$ cat src/rtl/router_pkg.sv
// Shared router definitions: packet field layout and the node queue FSM encoding.
package router_pkg;
  localparam int PKT_W     = 29;
  localparam int ADDR_W    = 4;
  localparam int PAYLOAD_W = 24;

  localparam int DEST_HI  = 28;
  localparam int DEST_LO  = 25;
  localparam int TYPE_BIT = 24;

  // Head-presentation FSM encoding
  typedef logic [1:0] state_t;
  localparam state_t ST_EMPTY   = 2'd0;
  localparam state_t ST_PRESENT = 2'd1;
  localparam state_t ST_WAIT    = 2'd2;
endpackage

$ cat src/rtl/pkt_fifo_mem.sv
// Packet storage for node_pkt_queue: circular buffer with wrapping pointers
// and a count one bit wider than the pointers so full and empty differ.
module pkt_fifo_mem #(
  parameter int DEPTH = 4,
  parameter int W     = 29
) (
  input  logic                     clk_i,
  input  logic                     rst_i,
  input  logic                     push_i,
  input  logic                     pop_i,
  input  logic [W-1:0]             wdata_i,
  output logic [W-1:0]             rdata_o,
  output logic [$clog2(DEPTH):0]   count_o,
  output logic                     full_o,
  output logic                     empty_o
);
  localparam int AW = $clog2(DEPTH);

  logic [W-1:0]  mem [DEPTH];
  logic [AW-1:0] wr_ptr_q, wr_ptr_d;
  logic [AW-1:0] rd_ptr_q, rd_ptr_d;
  logic [AW:0]   count_q, count_d;
  logic          do_push, do_pop;

  assign full_o  = (count_q == (AW+1)'(DEPTH));
  assign empty_o = (count_q == '0);
  assign do_push = push_i && !full_o;
  assign do_pop  = pop_i && !empty_o;
  assign rdata_o = mem[rd_ptr_q];
  assign count_o = count_q;

  // Next pointers and occupancy; power-of-two depth lets pointers wrap on overflow
  always_comb begin
    wr_ptr_d = wr_ptr_q;
    rd_ptr_d = rd_ptr_q;
    count_d  = count_q;
    if (do_push) wr_ptr_d = wr_ptr_q + 1'b1;
    if (do_pop)  rd_ptr_d = rd_ptr_q + 1'b1;
    case ({do_push, do_pop})
      2'b10:   count_d = count_q + 1'b1;
      2'b01:   count_d = count_q - 1'b1;
      default: count_d = count_q;
    endcase
  end

  // Pointer and count registers
  always_ff @(posedge clk_i) begin
    if (rst_i) begin
      wr_ptr_q <= '0;
      rd_ptr_q <= '0;
      count_q  <= '0;
    end else begin
      wr_ptr_q <= wr_ptr_d;
      rd_ptr_q <= rd_ptr_d;
      count_q  <= count_d;
    end
  end

  // Storage write; contents need no reset since reads are gated by count
  always_ff @(posedge clk_i) begin
    if (do_push) mem[wr_ptr_q] <= wdata_i;
  end
endmodule

$ cat src/rtl/node_pkt_queue.sv
// Outbound packet queue from a processor node to router_core.
// Presents the FIFO head with a registered valid/data pair and pops exactly
// once per Core_Load_Ack assertion.
// Optional: define NODE_PKT_SELF_FILTER_EN to discard packets addressed to
// R_ADDR and expose the Self_Drop pulse.
module node_pkt_queue
  import router_pkg::*;
#(
  parameter int              DEPTH  = 4,
  parameter logic [3:0]      R_ADDR = 4'b0000,
  parameter int              PKT_W  = 29
) (
  input  logic                     Clk_R,
  input  logic                     Rst,
  input  logic [PKT_W-1:0]         Node_Packet,
  input  logic                     Node_Packet_Valid,
  output logic                     Node_Packet_Ready,
  input  logic                     Core_Load_Ack,
  output logic [PKT_W-1:0]         Packet_From_Node,
  output logic                     Packet_From_Node_Valid,
  output logic [$clog2(DEPTH):0]   Fifo_Count,
  output logic                     Overflow
`ifdef NODE_PKT_SELF_FILTER_EN
  ,
  output logic                     Self_Drop
`endif
);
  logic [PKT_W-1:0]       head;
  logic [$clog2(DEPTH):0] count;
  logic                   full, empty;
  logic                   push, pop;
  state_t                 state_q, state_d;
  logic [PKT_W-1:0]       pkt_q, pkt_d;
  logic                   valid_q, valid_d;
  logic                   ovf_q, ovf_d;

  assign Node_Packet_Ready = !full;

`ifdef NODE_PKT_SELF_FILTER_EN
  logic self_hit;
  logic self_drop_q, self_drop_d;
  assign self_hit    = (Node_Packet[DEST_HI:DEST_LO] == R_ADDR);
  assign push        = Node_Packet_Valid && Node_Packet_Ready && !self_hit;
  assign self_drop_d = Node_Packet_Valid && Node_Packet_Ready && self_hit;
  assign Self_Drop   = self_drop_q;

  // One-cycle pulse for each self-addressed packet swallowed
  always_ff @(posedge Clk_R) begin
    if (Rst) self_drop_q <= 1'b0;
    else     self_drop_q <= self_drop_d;
  end
`else
  // R_ADDR only matters when the self-filter is built in
  logic unused_raddr;
  assign unused_raddr = ^R_ADDR;
  assign push         = Node_Packet_Valid && Node_Packet_Ready;
`endif

  assign pop = (state_q == ST_PRESENT) && Core_Load_Ack;

  pkt_fifo_mem #(.DEPTH(DEPTH), .W(PKT_W)) u_mem (
    .clk_i   (Clk_R),
    .rst_i   (Rst),
    .push_i  (push),
    .pop_i   (pop),
    .wdata_i (Node_Packet),
    .rdata_o (head),
    .count_o (count),
    .full_o  (full),
    .empty_o (empty)
  );

  // Presentation FSM; WAIT holds off re-presenting until the ack is released
  always_comb begin
    state_d = state_q;
    case (state_q)
      ST_EMPTY:   if (!empty) state_d = ST_PRESENT;
      ST_PRESENT: if (Core_Load_Ack) state_d = ST_WAIT;
      ST_WAIT:    if (!Core_Load_Ack) state_d = empty ? ST_EMPTY : ST_PRESENT;
      default:    state_d = ST_EMPTY;
    endcase
  end

  // Output next-state: data latched only on entry to PRESENT so it holds otherwise
  always_comb begin
    pkt_d   = pkt_q;
    valid_d = (state_d == ST_PRESENT);
    ovf_d   = ovf_q || (Node_Packet_Valid && !Node_Packet_Ready);
    if (state_q != ST_PRESENT && state_d == ST_PRESENT) pkt_d = head;
  end

  // FSM and output registers
  always_ff @(posedge Clk_R) begin
    if (Rst) begin
      state_q <= ST_EMPTY;
      pkt_q   <= '0;
      valid_q <= 1'b0;
      ovf_q   <= 1'b0;
    end else begin
      state_q <= state_d;
      pkt_q   <= pkt_d;
      valid_q <= valid_d;
      ovf_q   <= ovf_d;
    end
  end

  assign Packet_From_Node       = pkt_q;
  assign Packet_From_Node_Valid = valid_q;
  assign Fifo_Count             = count;
  assign Overflow               = ovf_q;
endmodule

$ cat config.mk
export PLATFORM = ihp-sg13g2
export DESIGN_NAME = node_pkt_queue
export DESIGN_NICKNAME = d
export VERILOG_FILES = /design/src/rtl/router_pkg.sv /design/src/rtl/pkt_fifo_mem.sv /design/src/rtl/node_pkt_queue.sv
export SDC_FILE = /design/constraint.sdc
export NUM_CORES = 1
export LEC_CHECK = 0
export BUFFER_PORTS_ARGS = -buffer_cell sg13g2_buf_1
export CORE_UTILIZATION = 45
export CTS_CLUSTER_DIAMETER = 100
export DETAILED_ROUTE_END_ITERATION = 7
export HOLD_SLACK_MARGIN = 0.08
export PLACE_DENSITY = 0.65
export REMOVE_ABC_BUFFERS = 1
export SLEW_MARGIN = 20
export SYNTH_ARGS = -nofsm -noshare
export SYNTH_HDL_FRONTEND = slang
export SYNTH_SLANG_ARGS = --single-unit
$ cat constraint.sdc
create_clock -name Clk_R -period 3.4 [get_ports Clk_R]
set_clock_uncertainty 0.2 [all_clocks]
set_input_delay 0.68 -clock Clk_R [delete_from_list [all_inputs] [get_ports Clk_R]]
set_output_delay 0.68 -clock Clk_R [all_outputs]
set_load 0.05 [all_outputs]
$ cat ihp-sg13g2_excerpts/config.mk
# Excerpt of ihp-sg13g2/config.mk
# A value set with ?= is a default, which the design's own settings replace.
export DONT_USE_CELLS += \
sg13g2_lgcp_1 \
sg13g2_sighold \
sg13g2_slgcp_1 \
sg13g2_dfrbp_2
export CORE_MARGIN ?= 17.5
export PLACE_DENSITY ?= 0.65
export MIN_ROUTING_LAYER    ?= Metal2
export MAX_ROUTING_LAYER    ?= Metal5
$ cat ihp-sg13g2_excerpts/tech.lef
# Excerpt of ihp-sg13g2/lef/sg13g2_tech.lef
LAYER Metal2
  TYPE ROUTING ;
  DIRECTION VERTICAL ;
  PITCH 0.48 ;
  WIDTH 0.20 ;
END Metal2
LAYER Metal3
  TYPE ROUTING ;
  DIRECTION HORIZONTAL ;
  PITCH 0.42 ;
  WIDTH 0.20 ;
END Metal3
LAYER Metal4
  TYPE ROUTING ;
  DIRECTION VERTICAL ;
  PITCH 0.48 ;
  WIDTH 0.20 ;
END Metal4
LAYER Metal5
  TYPE ROUTING ;
  DIRECTION HORIZONTAL ;
  PITCH 0.42 ;
  WIDTH 0.20 ;
END Metal5
# Excerpt of ihp-sg13g2/lef/sg13g2_stdcell.lef
SITE CoreSite
  CLASS CORE ;
  SIZE 0.48 BY 3.78 ;
END CoreSite
$ cat ihp-sg13g2_excerpts/setRC.tcl
# Excerpt of ihp-sg13g2/setRC.tcl
# kohm/um and pF/um, for estimates until the routed wires are extracted.
set_layer_rc -layer Metal2 -resistance 2.53519E-03 -capacitance 1.69121E-04
set_layer_rc -layer Metal3 -resistance 1.54329E-03 -capacitance 1.82832E-04
set_layer_rc -layer Metal4 -resistance 6.31424E-04 -capacitance 1.66454E-04
set_layer_rc -layer Metal5 -resistance 6.84051E-04 -capacitance 8.57431E-05
set_wire_rc -signal -resistance 2.07259E-03 -capacitance 1.73072E-04
set_wire_rc -clock -resistance 2.48603E-03 -capacitance 1.44812E-04
$ cat ihp-sg13g2_excerpts/cells.lib
/* An excerpt, not the whole library; the values are those that the flow read. Cells: for some kinds
   of gate, the type with the most instances after synthesis of the first run. Some cells of the
   worst setup path after synthesis of the first run are included. Delay tables are given for some
   arcs of that path, cut to the rows and columns near its slews and loads. Other cells, attributes
   and tables are omitted. */
/* ihp-sg13g2/lib/sg13g2_stdcell_typ_1p20V_25C.lib */
library (sg13g2_stdcell_typ_1p20V_25C) {
  delay_model : table_lookup;
  capacitive_load_unit (1,pf);
  leakage_power_unit : "1pW";
  time_unit : "1ns";
  voltage_unit : "1V";
  input_threshold_pct_fall : 50;
  input_threshold_pct_rise : 50;
  nom_temperature : 25;
  nom_voltage : 1.2;
  output_threshold_pct_fall : 50;
  output_threshold_pct_rise : 50;
  slew_lower_threshold_pct_fall : 20;
  slew_lower_threshold_pct_rise : 20;
  slew_upper_threshold_pct_fall : 80;
  slew_upper_threshold_pct_rise : 80;
  operating_conditions (sg13g2_stdcell_typ_1p20V_25C) {
    process : 1;
    temperature : 25;
    voltage : 1.2;
  }
  lu_table_template (TIMING_DELAY_7x7ds1) {
    variable_1 : input_net_transition;
    variable_2 : total_output_net_capacitance;
  }
  cell (sg13g2_a21oi_1) {
    area : 9.072;
    cell_leakage_power : 114.477;
    pin (Y) {
      direction : "output";
      function : "!((A1*A2)+B1)";
    }
    pin (A1) {
      direction : "input";
      capacitance : 0.00301392;
    }
    pin (A2) {
      direction : "input";
      capacitance : 0.00304949;
    }
    pin (B1) {
      direction : "input";
      capacitance : 0.00287829;
    }
  }
  cell (sg13g2_buf_1) {
    area : 7.2576;
    cell_leakage_power : 110.317;
    pin (X) {
      direction : "output";
      function : "A";
    }
    pin (A) {
      direction : "input";
      capacitance : 0.00226339;
    }
  }
  cell (sg13g2_buf_8) {
    area : 23.5872;
    pin (X) {
      direction : "output";
      function : "A";
      timing () {
        related_pin : "A";
        timing_sense : positive_unate;
        timing_type : combinational;
        cell_fall (TIMING_DELAY_7x7ds1) {
          index_1 ("0.0966, 0.174, 0.3294, 0.6408");
          index_2 ("0.001, 0.1872, 0.312");
          values ( \
            "0.100198, 0.166951, 0.202729", \
            "0.124937, 0.193854, 0.229647", \
            "0.160674, 0.234479, 0.270332", \
            "0.209615, 0.292884, 0.329405" \
          );
        }
      }
    }
    pin (A) {
      direction : "input";
      capacitance : 0.00856578;
    }
  }
  cell (sg13g2_dfrbpq_1) {
    area : 48.9888;
    cell_leakage_power : 510.516;
    pin (Q) {
      direction : "output";
      function : "IQ";
      timing () {
        related_pin : "CLK";
        timing_sense : non_unate;
        timing_type : rising_edge;
        cell_fall (TIMING_DELAY_7x7ds1) {
          index_1 ("0.0186, 0.0966, 0.174");
          index_2 ("0.039, 0.0648, 0.108");
          values ( \
            "0.243731, 0.300859, 0.396453", \
            "0.281603, 0.338701, 0.434144", \
            "0.306819, 0.363899, 0.459339" \
          );
        }
      }
    }
    pin (CLK) {
      direction : "input";
      capacitance : 0.00276968;
    }
    pin (D) {
      direction : "input";
      capacitance : 0.00141962;
    }
    pin (RESET_B) {
      direction : "input";
      capacitance : 0.00508666;
    }
    ff (IQ,IQN) {
      clear : "RESET_B'";
      clocked_on : "CLK";
      next_state : "D";
    }
  }
  cell (sg13g2_mux2_1) {
    area : 18.144;
    cell_leakage_power : 246.339;
    pin (X) {
      direction : "output";
      function : "(!S*A0)+(S*A1)";
    }
    pin (A0) {
      direction : "input";
      capacitance : 0.00278055;
    }
    pin (A1) {
      direction : "input";
      capacitance : 0.00288461;
    }
    pin (S) {
      direction : "input";
      capacitance : 0.00505031;
    }
  }
  cell (sg13g2_nand2_1) {
    area : 7.2576;
    cell_leakage_power : 81.2456;
    pin (Y) {
      direction : "output";
      function : "!(A*B)";
    }
    pin (A) {
      direction : "input";
      capacitance : 0.00288593;
    }
    pin (B) {
      direction : "input";
      capacitance : 0.00297812;
    }
  }
  cell (sg13g2_nand2b_1) {
    area : 9.072;
    pin (Y) {
      direction : "output";
      function : "!(!A_N*B)";
      timing () {
        related_pin : "A_N";
        timing_sense : positive_unate;
        timing_type : combinational;
        cell_fall (TIMING_DELAY_7x7ds1) {
          index_1 ("0.0186, 0.0966, 0.174");
          index_2 ("0.039, 0.0648");
          values ( \
            "0.222765, 0.32854", \
            "0.25572, 0.361616", \
            "0.276001, 0.381948" \
          );
        }
      }
    }
    pin (A_N) {
      direction : "input";
      capacitance : 0.00224218;
    }
    pin (B) {
      direction : "input";
      capacitance : 0.00302537;
    }
  }
  cell (sg13g2_nand2b_2) {
    area : 14.5152;
    pin (Y) {
      direction : "output";
      function : "!(!A_N*B)";
      timing () {
        related_pin : "A_N";
        timing_sense : positive_unate;
        timing_type : combinational;
        cell_fall (TIMING_DELAY_7x7ds1) {
          index_1 ("0.0186, 0.0966");
          index_2 ("0.001, 0.0468, 0.078");
          values ( \
            "0.0842136, 0.188233, 0.254974", \
            "0.122387, 0.226631, 0.293458" \
          );
        }
      }
    }
    pin (A_N) {
      direction : "input";
      capacitance : 0.00219968;
    }
    pin (B) {
      direction : "input";
      capacitance : 0.00561566;
    }
  }
}
# ---- Word-level counts from Yosys, hierarchy flattened
# Memory sizes are Yosys's and may differ from the RTL's. A register that Yosys moved wholly into a read port is not among the register bits.
# Cells that the tools add are included.
dict set report classes {
  eq_ne 7
  n_mux 8
  add_sub_neg 4
  reduce_logical 12
}
# cell n
set op_table {}
lappend op_table {{$eq 2x1->1 const B} 3}
lappend op_table {{$logic_and 1x1->1} 6}
lappend op_table {{$mux 2} 3}
lappend op_table {{$pmux 2 s3} 1}
lappend op_table {{$pmux 3 s2} 1}
lappend op_table {{$add 2x1->2 const B} 2}
lappend op_table {{$eq 2x2->1 const B} 2}
lappend op_table {{$add 3x1->3 const B} 1}
lappend op_table {{$eq 3x3->1 const B} 1}
lappend op_table {{$logic_not 3->1} 1}
lappend op_table {{$mux 1} 3}
lappend op_table {{$sub 3x1->3 const B} 1}
lappend op_table {{$logic_not 1->1} 2}
lappend op_table {{$logic_not 2->1} 1}
lappend op_table {{$ne 2x1->1 const B} 1}
lappend op_table {{$reduce_bool 2->1} 1}
lappend op_table {{$logic_or 1x1->1} 1}
dict set report word_totals {
  n_memories 1
  mem_bits_rw 116
  out_inout_bits 35
  inputBits 33
  regBits 11
  wordCells 38
}
# name depth width rd rd_ports_with_merged_regs wr line_no
set memory_table {}
lappend memory_table {u_mem.mem 4 29 1 1 1 pkt_fifo_mem.sv:19} ;# logic [W-1:0] mem [DEPTH];

# ---- Depth between registers and ports, before layout
# Gate-level depths: netlist of the first run.
dict set report logic_depth {
  ltp_word 6
  ltp_mapped 8
  depth_no_buf 4
}

# ---- Modules after synthesis
# From an unflattened synthesis of the first run, not the netlist that was laid out.
dict set report unflattened {
  hier_cells 485
  area_unflattened_um2 13116.3
}
# module area_each_um2 n_inst seq_area_each_um2 cells_per_inst
set modules_own_cells {}
lappend modules_own_cells {pkt_fifo_mem 10242.3 1 6123.6 341}
lappend modules_own_cells {node_pkt_queue 2874.0 1 1567.6 144}

# ---- Worst setup path after synthesis of the first run
# No wires, ideal clock.
dict set report synth_timing {
  path_type {register to output}
  start {register u_mem.count_q[0], in the netlist u_mem.count_o[0]}
  end {output port Node_Packet_Ready}
  slack_ns 1.699
  arrival_time_ns 0.821
  t_required_ns 2.520
  n_path_buf 1
  stages_incl_launch_ff 4
  cell_sequence {dfrbpq_1 buf_8 nand2b_2 nand2b_1}
}
dict set report synth_between {
  elab_chain_cells 2
}
# element line_no
set synth_rtl {}
lappend synth_rtl {{from (decl)} pkt_fifo_mem.sv:22} ;# logic [AW:0] count_q, count_d;
lappend synth_rtl {{from (signal assigned)} pkt_fifo_mem.sv:55} ;# count_q <= count_d;
lappend synth_rtl {{$eq 3x3->1} pkt_fifo_mem.sv:25} ;# assign full_o = (count_q == (AW+1)'(DEPTH));
lappend synth_rtl {{$logic_not 1->1} node_pkt_queue.sv:37} ;# assign Node_Packet_Ready = !full;
lappend synth_rtl {{to (decl)} node_pkt_queue.sv:17} ;# output logic Node_Packet_Ready,
# Every way passes these cells.

# ---- Final worst setup path of the first run
dict set report layout_timing {
  start {input port Node_Packet_Valid}
  end {memory u_mem.mem[2][9]}
}
dict set report layout_between {
  elab_chain_cells 4
}
# element line_no
set layout_rtl {}
lappend layout_rtl {{from (decl)} node_pkt_queue.sv:16} ;# input logic Node_Packet_Valid,
lappend layout_rtl {{$logic_and 1x1->1} node_pkt_queue.sv:56} ;# assign push = Node_Packet_Valid && Node_Packet_Ready;
lappend layout_rtl {{$logic_and 1x1->1} pkt_fifo_mem.sv:27} ;# assign do_push = push_i && !full_o;
lappend layout_rtl {{$mux 1} pkt_fifo_mem.sv:61} ;# if (do_push) mem[wr_ptr_q] <= wdata_i;
lappend layout_rtl {{$mux 1 (implied by the code)} pkt_fifo_mem.sv:61}
lappend layout_rtl {{to (decl)} pkt_fifo_mem.sv:19}
# Every way passes these cells.

# ---- Cells and area after synthesis of the first run, for the excerpt's cell types
# cell n total_area_um2
set synth_cells_by_type {}
lappend synth_cells_by_type {dfrbpq_1 155 7593.3}
lappend synth_cells_by_type {mux2_1 116 2104.7}
lappend synth_cells_by_type {nand2_1 59 428.2}
lappend synth_cells_by_type {a21oi_1 35 317.5}
lappend synth_cells_by_type {buf_1 12 87.1}
lappend synth_cells_by_type {buf_8 5 117.9}
lappend synth_cells_by_type {nand2b_1 3 27.2}
lappend synth_cells_by_type {nand2b_2 1 14.5}
lappend synth_cells_by_type {{other types (22)} 94 1903.3}
lappend synth_cells_by_type {{all cells} 480 12593.8}

# ---- Worst setup path after synthesis of the first run, arc by arc
# No wires, ideal clock.
dict set report synth_path_start {
  path_type {register to output}
  launch_clock_arrival_ns 0.0000
}
# cell pins edge_in_out in_slew_ns load_pF arc_delay_ns t_out_ns
set synth_arcs {}
lappend synth_arcs {dfrbpq_1 {CLK -> Q} {rise -> fall} 0.0000 0.0584 0.2777 0.2777}
lappend synth_arcs {buf_8 {A -> X} {fall -> fall} 0.1830 0.0219 0.1348 0.4125}
lappend synth_arcs {nand2b_2 {A_N -> Y} {fall -> fall} 0.0305 0.0107 0.1120 0.5245}
lappend synth_arcs {nand2b_1 {A_N -> Y} {fall -> fall} 0.0872 0.0500 0.2969 0.8214}
dict set report synth_path_end {
  arrival_time_ns 0.8214
  t_required_ns 2.5200
  slack_ns 1.6986
}

==> results of run 1 <==
[area by class of cell]
| cell class | instances | area (um2) |
|---|---|---|
| inverter | 7 | 38.1 |
| timing repair buffer | 105 | 762 |
| fill | 1385 | 11600 |
| clock buffer | 49 | 1500 |
| tie | 155 | 1120 |
| multi-input combinational | 284 | 4430 |
| sequential | 155 | 7590 |
| clock inverter | 5 | 27.2 |
[stage by stage]
step                utilization (%)  setup WS (ns)  area [um2]
detailed placement             51.5           1.02       14000
finish                         57.2           1.41       15500
global placement               51.5           1.09       14000
CTS                            57.2           1.39       15500
floorplan                         -           1.16       13200
global route                   57.2           1.27       15500
[power breakdown]
part | internal, mW | switching (mW)
Sequential | 3.06 | 0.153
Combinational | 0.301 | 0.224
Clock | 1.40 | 0.606
Total | 4.76 | 0.984
[path summary, 6_finish.rpt]
| check | endpoint | slack, ns |
|---|---|---|
| max reg2reg | u_mem.mem[2][9]$_DFFE_PP_ | 1.44 |
| min reg2reg | Packet_From_Node[28]$_SDFFE_PP0P_ | 0.09 |
| min | Packet_From_Node[28]$_SDFFE_PP0P_ | 0.09 |
| max | u_mem.mem[2][9]$_DFFE_PP_ | 1.41 |
[cell families (layout without fill, tap and decap cells)]
family                    after synthesis  in the layout
other                                   1            155
buffers and inverters                  40            166
and+or+nand+nor                        94             94
muxes                                 145            145
xor gates and xnor gates                4              4
AOI/OAI and AO/OA                      41             41
DFF                                   155            155
[flip-flops by register name, summed over array words and instances, names as in the netlist]
name,count
u_mem.rd_ptr_q,2
Overflow,1
Packet_From_Node,29
u_mem.wr_ptr_q,2
u_mem.mem,116
u_mem.count_o,3
state_q,2
[metal layers]
metal   share of wire, %  routed length [um]  vias to the layer above
Metal5                 0                   0                        -
Metal4              0.45                  94                        0
Metal3                47                9850                       17
Metal2                53               11000                     1858
Metal1                 -                   -                     2271
[critical path: cells and delay by family]
family	cells	cell delay [ns]
AO/OA/AOI/OAI	1	0.25
buffers and inverters	2	0.46
multiplexers	1	0.23
AND/OR/NAND/NOR	1	0.42
[cells in the final DEF, fill, tap and decap left out, types with 2 or more instances in the layout]
| master | netlist | final |
|---|---|---|
| nand2_1 | 59 | 59 |
| o21ai_1 | 4 | 4 |
| tiehi | 1 | 155 |
| nand3_1 | 2 | 2 |
| inv_1 | 7 | 12 |
| mux2_1 | 116 | 116 |
| nand2b_1 | 3 | 3 |
| dfrbpq_1 | 155 | 155 |
| mux4_1 | 29 | 29 |
| buf_8 | 5 | 33 |
| nor3_2 | 4 | 4 |
| buf_1 | 12 | 105 |
| nor3_1 | 4 | 4 |
| a21oi_1 | 35 | 35 |
| xnor2_1 | 4 | 4 |
| and2_1 | 3 | 3 |
| buf_16 | 4 | 16 |
| nor2_1 | 8 | 8 |
| nor2b_1 | 4 | 4 |
==> impl_metrics.yaml, run 1 <==
logic_synthesis:
  synth.most_common_cell: "dfrbpq_1"
  synth_comb_area_leader: "multiplexers"
  synthSimpleGateAreaFrac_pct: 6.22
  netlist.area_leader.share_pct: 60.3
  yosysSeqAreaShare_pct: 60.3
  synth_largest_area_cell: "dfrbpq_1"
  synthCells: 480
  synth-seq-cells: 155
  synth_compound_area_share_pct: 3.03
  syn_area_um2: 12600
  synth-main-ff-cell: "dfrbpq_1"
  synth.avg_cell_area_um2: 26.2
  synthMuxAreaShare_pct: 25.5
  synth_xor_area_share_pct: 0.461
  yosys_warnings: 1
  ys_top_cells_by_count: "155 x dfrbpq_1, 116 x mux2_1, 59 x nand2_1, 35 x a21oi_1, 29 x mux4_1"
  ys_types: 30
  synth_area_leaders: "dfrbpq_1 60%, mux2_1 17%, mux4_1 8.8%"
grt:
  grt_use_metal3_pct: 12.1
  gr-usage-all-layers_pct: 7.08
  gr-usage-metal2_pct: 16.7
  grt_pass1_vias: 4774
  grt_max_degree: 17
  antenna_found_initial: 0
  grt-busiest-layer: "Metal2"
  grt_remaining_overflow: 0
  grtUsagemetal4_pct: 0
  grt_pass1_wl_um: 33200
clocking:
  cts_tree: "built"
  clockBufferDepth: 3
  clk_pin_slew_worst_paths_ns: 0.02
  cts_root_buf: "buf_8"
  cts_buffers: 49
  clk_latency_ns: 0.37
  ctsHoldBuffers: 0
  htreeDepth: 5
  clkSinkCount: 155
  ctsResizeCount: 0
  postCtsSetupBuffers: 0
placement:
  hpwl_um: 15500
  gp_congestion: 0.487
  dp.cells: 706
  port_buffers: 67
detailed_routing:
  drc: 0
  vias: 4146
  wl_um: 21000
  wire_per_inst_um: 27.6
  drtAntennaViolNets: 0
  dr.pass1.iters: 4
  drt_iter0_drc: 157
  vias_per_cell: 5.46
timing:
  max_freq_ghz: 0.501
  whs_ns: 0.0926
  relSlewSlack_pct: 81.9
  worstMarginPinSlew_ns: 0.455
  hold_viol: 0
  finalSetupViolCount: 0
  slew_viol_final: 0
  min_period_over_period_pct: 58.7
  tns_ns: 0
  drv_fanout: 1
  finalCriticalPeriod_ns: 1.99
  rsz0062_at_grt: "false"
worst_hold_path:
  min_from: "Packet_From_Node[28]$_SDFFE_PP0P_"
  hold_path_depth: 2
  hold_class: "register to register"
floorplan:
  dieHeight_um: 202
  die_w_um: 202
  ios: 68
  tap_cells: 0
  rows: 43
  core-area_um2: 27100
  dieArea_um2: 40900
  start_util_pct: 46.5
finish:
  diodes: 0
  fin_cells: 760
  drive_gt1_share_pct: 7.24
  final_nets: 790
  syn2layout_area_growth_pct: 22.9
pwr:
  powerDensity_nw_per_um2: 371
  power.leakage_nw: 821
  fin_total_pwr_mw: 5.74
  ir_worst_vdd_mv: 2.47
setup_path:
  cp_cell_sequence: "buf_1 > o21ai_1 > nor3_2 > buf_1 > mux2_1"
  crit_path_frequent_cell: "buf_1"
  endpoint_kind: "register"
  cp.required_ns: 3.44
  crit_type: "input pin to register"
  cp-startpoint: "Node_Packet_Valid"
  worstPathArrival_ns: 2.04
  cp_max_fo: 8
  critPathLaunchType: "input pin"
  critical_path.max_stage_delay_ns: 0.42
  rr_worst_depth: 5
  r2r-start: "u_mem.count_o[0]$_SDFFE_PP0P_"
  cpMaxStageDelayCell: "nor3_2"
job:
  drv_cap: 0
run_status:
  outcome: "complete, but fails checks"
  violations: "fanout limit"
(Power assumes the default switching activity.)
==> inputs of run 2 (changes only) <==
clock period = 1.9 ns   (was 3.4 ns; I/O delays follow)
==> impl_metrics.yaml, run 2 (same netlist as run 1, synthesis figures left out) <==
pwr:
  ir_worst_vdd_mv: 5.62
  powerDensity_nw_per_um2: 640
  power.leakage_nw: 807
placement:
  gp_congestion: 0.489
  post-place-ws_ns: 0.131
  hpwl_um: 15800
  port_buffers: 67
  placed_cell_area_um2: 14100
timing:
  whs_ns: 0.0930
  finalCriticalPeriod_ns: 1.70
  postLayoutSetupSlackWorst_ns: 0.203
  hold_viol: 0
  rsz0062_at_grt: "false"
  slew_viol_final: 0
  relSlewSlack_pct: 81.7
  drv_fanout: 1
  max_freq_ghz: 0.589
  min_period_over_period_pct: 89.3
  finalSetupViolCount: 0
  worstMarginPinSlew_ns: 0.458
grt:
  gr-usage-all-layers_pct: 7.21
  grt_pass1_vias: 4813
  grt_max_degree: 17
  grt_remaining_overflow: 0
  grt_pass1_wl_um: 33900
  antenna_found_initial: 0
clocking:
  cts_buffers: 49
  cts_root_buf: "buf_8"
  clockBufferDepth: 3
  cts_tree: "built"
  clkSinkCount: 155
  clk_latency_ns: 0.37
  clk_pin_slew_worst_paths_ns: 0.02
  htreeDepth: 5
setup_path:
  worstPathArrival_ns: 1.75
  cp_cell_sequence: "nand2b_2 > o21ai_1 > nor2b_2 > buf_8 > buf_2 > mux2_1"
  cpMaxStageDelayCell: "o21ai_1"
  crit_type: "register to register"
  crit_buf_inv: 2
  cp_max_fo: 8
  critical_path.max_stage_delay_ns: 0.39
  critPathLaunchType: "register"
  endpoint_kind: "register"
  cp_top_family: "compound AO/OA/AOI/OAI gates"
  cp.required_ns: 1.95
finish:
  top_register: "u_mem.mem"
  largest_reg_flops: 116
  diodes: 0
  nFillCells: 1296
  regArea_um2: 7590
  final_nets: 830
  drive_gt1_share_pct: 9.38
  multi_input_area_um2: 4430
  final_cell_mix: "155 x dfrbpq_1, 155 x tiehi, 116 x mux2_1, 95 x buf_1, 59 x nand2_1"
  syn2layout_area_growth_pct: 28.4
  final_cell_area_um2: 16200
worst_hold_path:
  hold_class: "register to register"
detailed_routing:
  drc: 0
  vias: 4311
  wl_metal2_um: 11400
  vias_per_cell: 5.39
  metal3_length_um: 9740
  wl_um: 21200
  wl_metal4_um: 127
  drt_iter0_drc: 151
  drtAntennaViolNets: 0
  dr.pass1.iters: 4
  wire_per_inst_um: 26.5
floorplan:
  dieArea_um2: 40900
  core-area_um2: 27100
  dieHeight_um: 202
  die_w_um: 202
  rows: 43
  tap_cells: 0
  start_util_pct: 46.5
  ios: 68
job:
  drv_cap: 0
run_status:
  outcome: "complete, but fails checks"
  violations: "fanout limit"
## run 2: repair_timing
| item | CTS | global route |
|---|---|---|
| hold endpoints to repair | 118 | 0 |
| setup buffers | 0 | 0 |
| gates resized for setup | 0 | 0 |
| endpoints found under the setup margin | 0 | 0 |
| hold buffers | 30 | 0 |
## run 2: cell type report
class / count / share of cell area [%]
flip-flops and latches: 155 / 47.0
multi-input cells: 284 / 27.4
clock buffers: 49 / 9.31
repair buffers: 145 / 8.93
tie cells: 155 / 6.96
inverters: 7 / 0.236
clock inverters: 5 / 0.168
## run 2: metrics by stage
stage | setup TNS (ns) | utilization [%] | instances | total power, mW
finish | 0 | 59.7 | 800 | 10.3
global route | 0 | 59.7 | 800 | 10.7
CTS | 0 | 59.7 | 800 | 10.4
detailed placement | 0 | 52.2 | 716 | 6.75
global placement | 0 | 52.2 | 716 | 6.70
floorplan | -20.06 | - | 601 | 6.43
## run 2: worst min-delay path: stages (launching register included)
cell and delay [ns]:
dfrbpq_1 0.17, nand2_1 0.03, a21oi_1 0.05
## run 2: final timing paths
path / startpoint / endpoint / slack [ns] / cells after the start
hold reg to reg: Packet_From_Node[22]$_SDFFE_PP0P_ / Packet_From_Node[22]$_SDFFE_PP0P_ / 0.09 / 2
hold / removal: Packet_From_Node[22]$_SDFFE_PP0P_ / Packet_From_Node[22]$_SDFFE_PP0P_ / 0.09 / 2
setup reg to reg: u_mem.count_o[0]$_SDFFE_PP0P_ / u_mem.mem[1][0]$_DFFE_PP_ / 0.20 / 6
setup / recovery: u_mem.count_o[0]$_SDFFE_PP0P_ / u_mem.mem[1][0]$_DFFE_PP_ / 0.20 / 6
## run 2: power by group
part	internal, mW	total (mW)	switching [mW]
clock network	2.50	3.60	1.09
registers	5.47	5.75	0.276
logic	0.592	1.00	0.408
## run 2: layer usage
metal,GRT usage [%],share of wire [%],up-vias
Metal5,0,0,-
Metal4,0,0.60,0
Metal3,12.0,46,29
Metal2,17.4,53,1921
Metal1,-,-,2361
==> inputs of run 3 (changes only) <==
CORE_ASPECT_RATIO = 0.7   (was not set)
==> impl_metrics.yaml, run 3 (same netlist as run 1, synthesis figures left out) <==
run_status:
  outcome: "complete, but fails checks"
  violations: "fanout limit"
placement:
  dp.cells: 715
  gp_congestion: 0.468
  hpwl_um: 15800
  port_buffers: 67
clocking:
  clk_pin_slew_worst_paths_ns: 0.03
  htreeDepth: 5
  cts_buffers: 49
  cts_tree: "built"
  clockBufferDepth: 3
  cts_root_buf: "buf_8"
  clk_latency_ns: 0.38
  clkSinkCount: 155
detailed_routing:
  vias_per_cell: 5.36
  drc: 0
  drtAntennaViolNets: 0
  dr.pass1.iters: 4
  drt_iter0_drc: 125
  vias: 4282
  wl_um: 21500
  wire_per_inst_um: 27.0
finish:
  final_nets: 829
  final_cell_mix: "155 x dfrbpq_1, 155 x tiehi, 116 x mux2_1, 98 x buf_1, 59 x nand2_1"
  top_register: "u_mem.mem"
  diodes: 0
  syn2layout_area_growth_pct: 28.2
  utilization_pct: 59.4
  drive_gt1_share_pct: 8.89
  largest_reg_flops: 116
  fin_cells: 799
setup_path:
  worstReg2RegEnd: "u_mem.mem[1][6]$_DFFE_PP_"
  crit_type: "register to register"
  cp.required_ns: 1.95
  reg2reg_slack_ns: 0.24
  critPathLaunchType: "register"
  r2r-start: "u_mem.count_o[0]$_SDFFE_PP0P_"
  cp_max_fo: 8
  endpoint_kind: "register"
  rr_worst_depth: 6
  worstPathArrival_ns: 1.71
floorplan:
  ios: 68
  rows: 36
  tap_cells: 0
  dieArea_um2: 41100
  start_util_pct: 46.3
  dieHeight_um: 175
  core-area_um2: 27200
  die_w_um: 235
timing:
  finalSetupViolCount: 0
  max_freq_ghz: 0.603
  min_period_over_period_pct: 87.3
  hold_viol: 0
  finalCriticalPeriod_ns: 1.66
  whs_ns: 0.0908
  rsz0062_at_grt: "false"
  drv_fanout: 1
  relSlewSlack_pct: 81.2
  worstMarginPinSlew_ns: 0.471
  slew_viol_final: 0
grt:
  grt_pass1_wl_um: 34000
  grt_pass1_vias: 4848
  antenna_found_initial: 0
  grt_remaining_overflow: 0
  gr-usage-all-layers_pct: 7.22
  grt_max_degree: 17
pwr:
  powerDensity_nw_per_um2: 641
  ir_worst_vdd_mv: 6.98
  power.leakage_nw: 810
worst_hold_path:
  hold_class: "input pin to register"
  hold_end: "Packet_From_Node[22]$_SDFFE_PP0P_"
  min_from: "Rst"
  hold_path_depth: 2
job:
  drv_cap: 0
## run 3: cell types whose count changed in the layout (fill, tap and decap cells not counted)
cell,previous run,this run
buf_8,38,36
buf_2,13,7
buf_4,2,6
buf_1,95,98
## run 3: what timing repair did
action / in CTS / in global routing
hold endpoints to repair: 117 / 0
setup buffers: 0 / 0
hold buffers: 30 / 0
gates resized for setup: 0 / 0
## run 3: per-stage QoR
step | area (um2) | power (mW) | setup TNS (ns) | setup slack (ns)
4_1_cts | 16100 | 10.4 | 0 | 0.184
5_1_grt | 16100 | 10.7 | 0 | 0.0950
6_report | 16100 | 10.3 | 0 | 0.241
2_1_floorplan | 13200 | 6.43 | -20.06 | -0.231
3_5_place_dp | 14100 | 6.75 | 0 | 0.139
3_3_place_gp | 14100 | 6.69 | 0 | 0.176
## run 3: worst max-delay path, stage by stage, from the launching register on
cell and delay, ns:
dfrbpq_1 0.24, nand2b_2 0.17, o21ai_1 0.40, nor2b_2 0.09, buf_2 0.17, buf_8 0.13
mux2_1 0.14
## run 3: routing by layer
layer   vias up  routed length [um]  track usage (%)  part of all wire [%]
Metal2     1906               11000             16.6                    51
Metal4        0                 232           0.0422                   1.1
Metal3       36               10300             12.6                    48
Metal5        -                   0                0                     0
Metal1     2340                   -                -                     -
## run 3: worst max path at each step
stage | cells after the start | slack [ns] | to | from
6_report | 6 | 0.24 | u_mem.mem[1][6]$_DFFE_PP_ | u_mem.count_o[0]$_SDFFE_PP0P_
5_1_grt | 6 | 0.1 | u_mem.mem[0][22]$_DFFE_PP_ | u_mem.count_o[0]$_SDFFE_PP0P_
4_1_cts | 6 | 0.18 | u_mem.mem[0][25]$_DFFE_PP_ | u_mem.count_o[0]$_SDFFE_PP0P_
3_5_place_dp | 6 | 0.14 | u_mem.mem[0][26]$_DFFE_PP_ | Node_Packet_Valid
3_3_place_gp | 6 | 0.18 | u_mem.mem[0][3]$_DFFE_PP_ | Node_Packet_Valid
2_1_floorplan | 4 | -0.23 | u_mem.mem[0][0]$_DFFE_PP_ | u_mem.count_o[0]$_SDFFE_PP0P_
## run 3: where the power goes
part / total [mW] / switching [mW] / internal [mW]
clock: 3.60 / 1.10 / 2.50
sequential: 5.74 / 0.273 / 5.47
combinational: 1.00 / 0.412 / 0.588
total: 10.3 / 1.79 / 8.56
## run 3: cell type report
| class | instances | area (um2) |
|---|---|---|
| Multi-Input combinational cell | 284 | 4430 |
| Tie cell | 155 | 1120 |
| Inverter | 7 | 38.1 |
| Clock inverter | 5 | 27.2 |
| Timing Repair Buffer | 144 | 1420 |
| Clock buffer | 49 | 1500 |
| Fill cell | 1323 | 11000 |
| Sequential cell | 155 | 7590 |
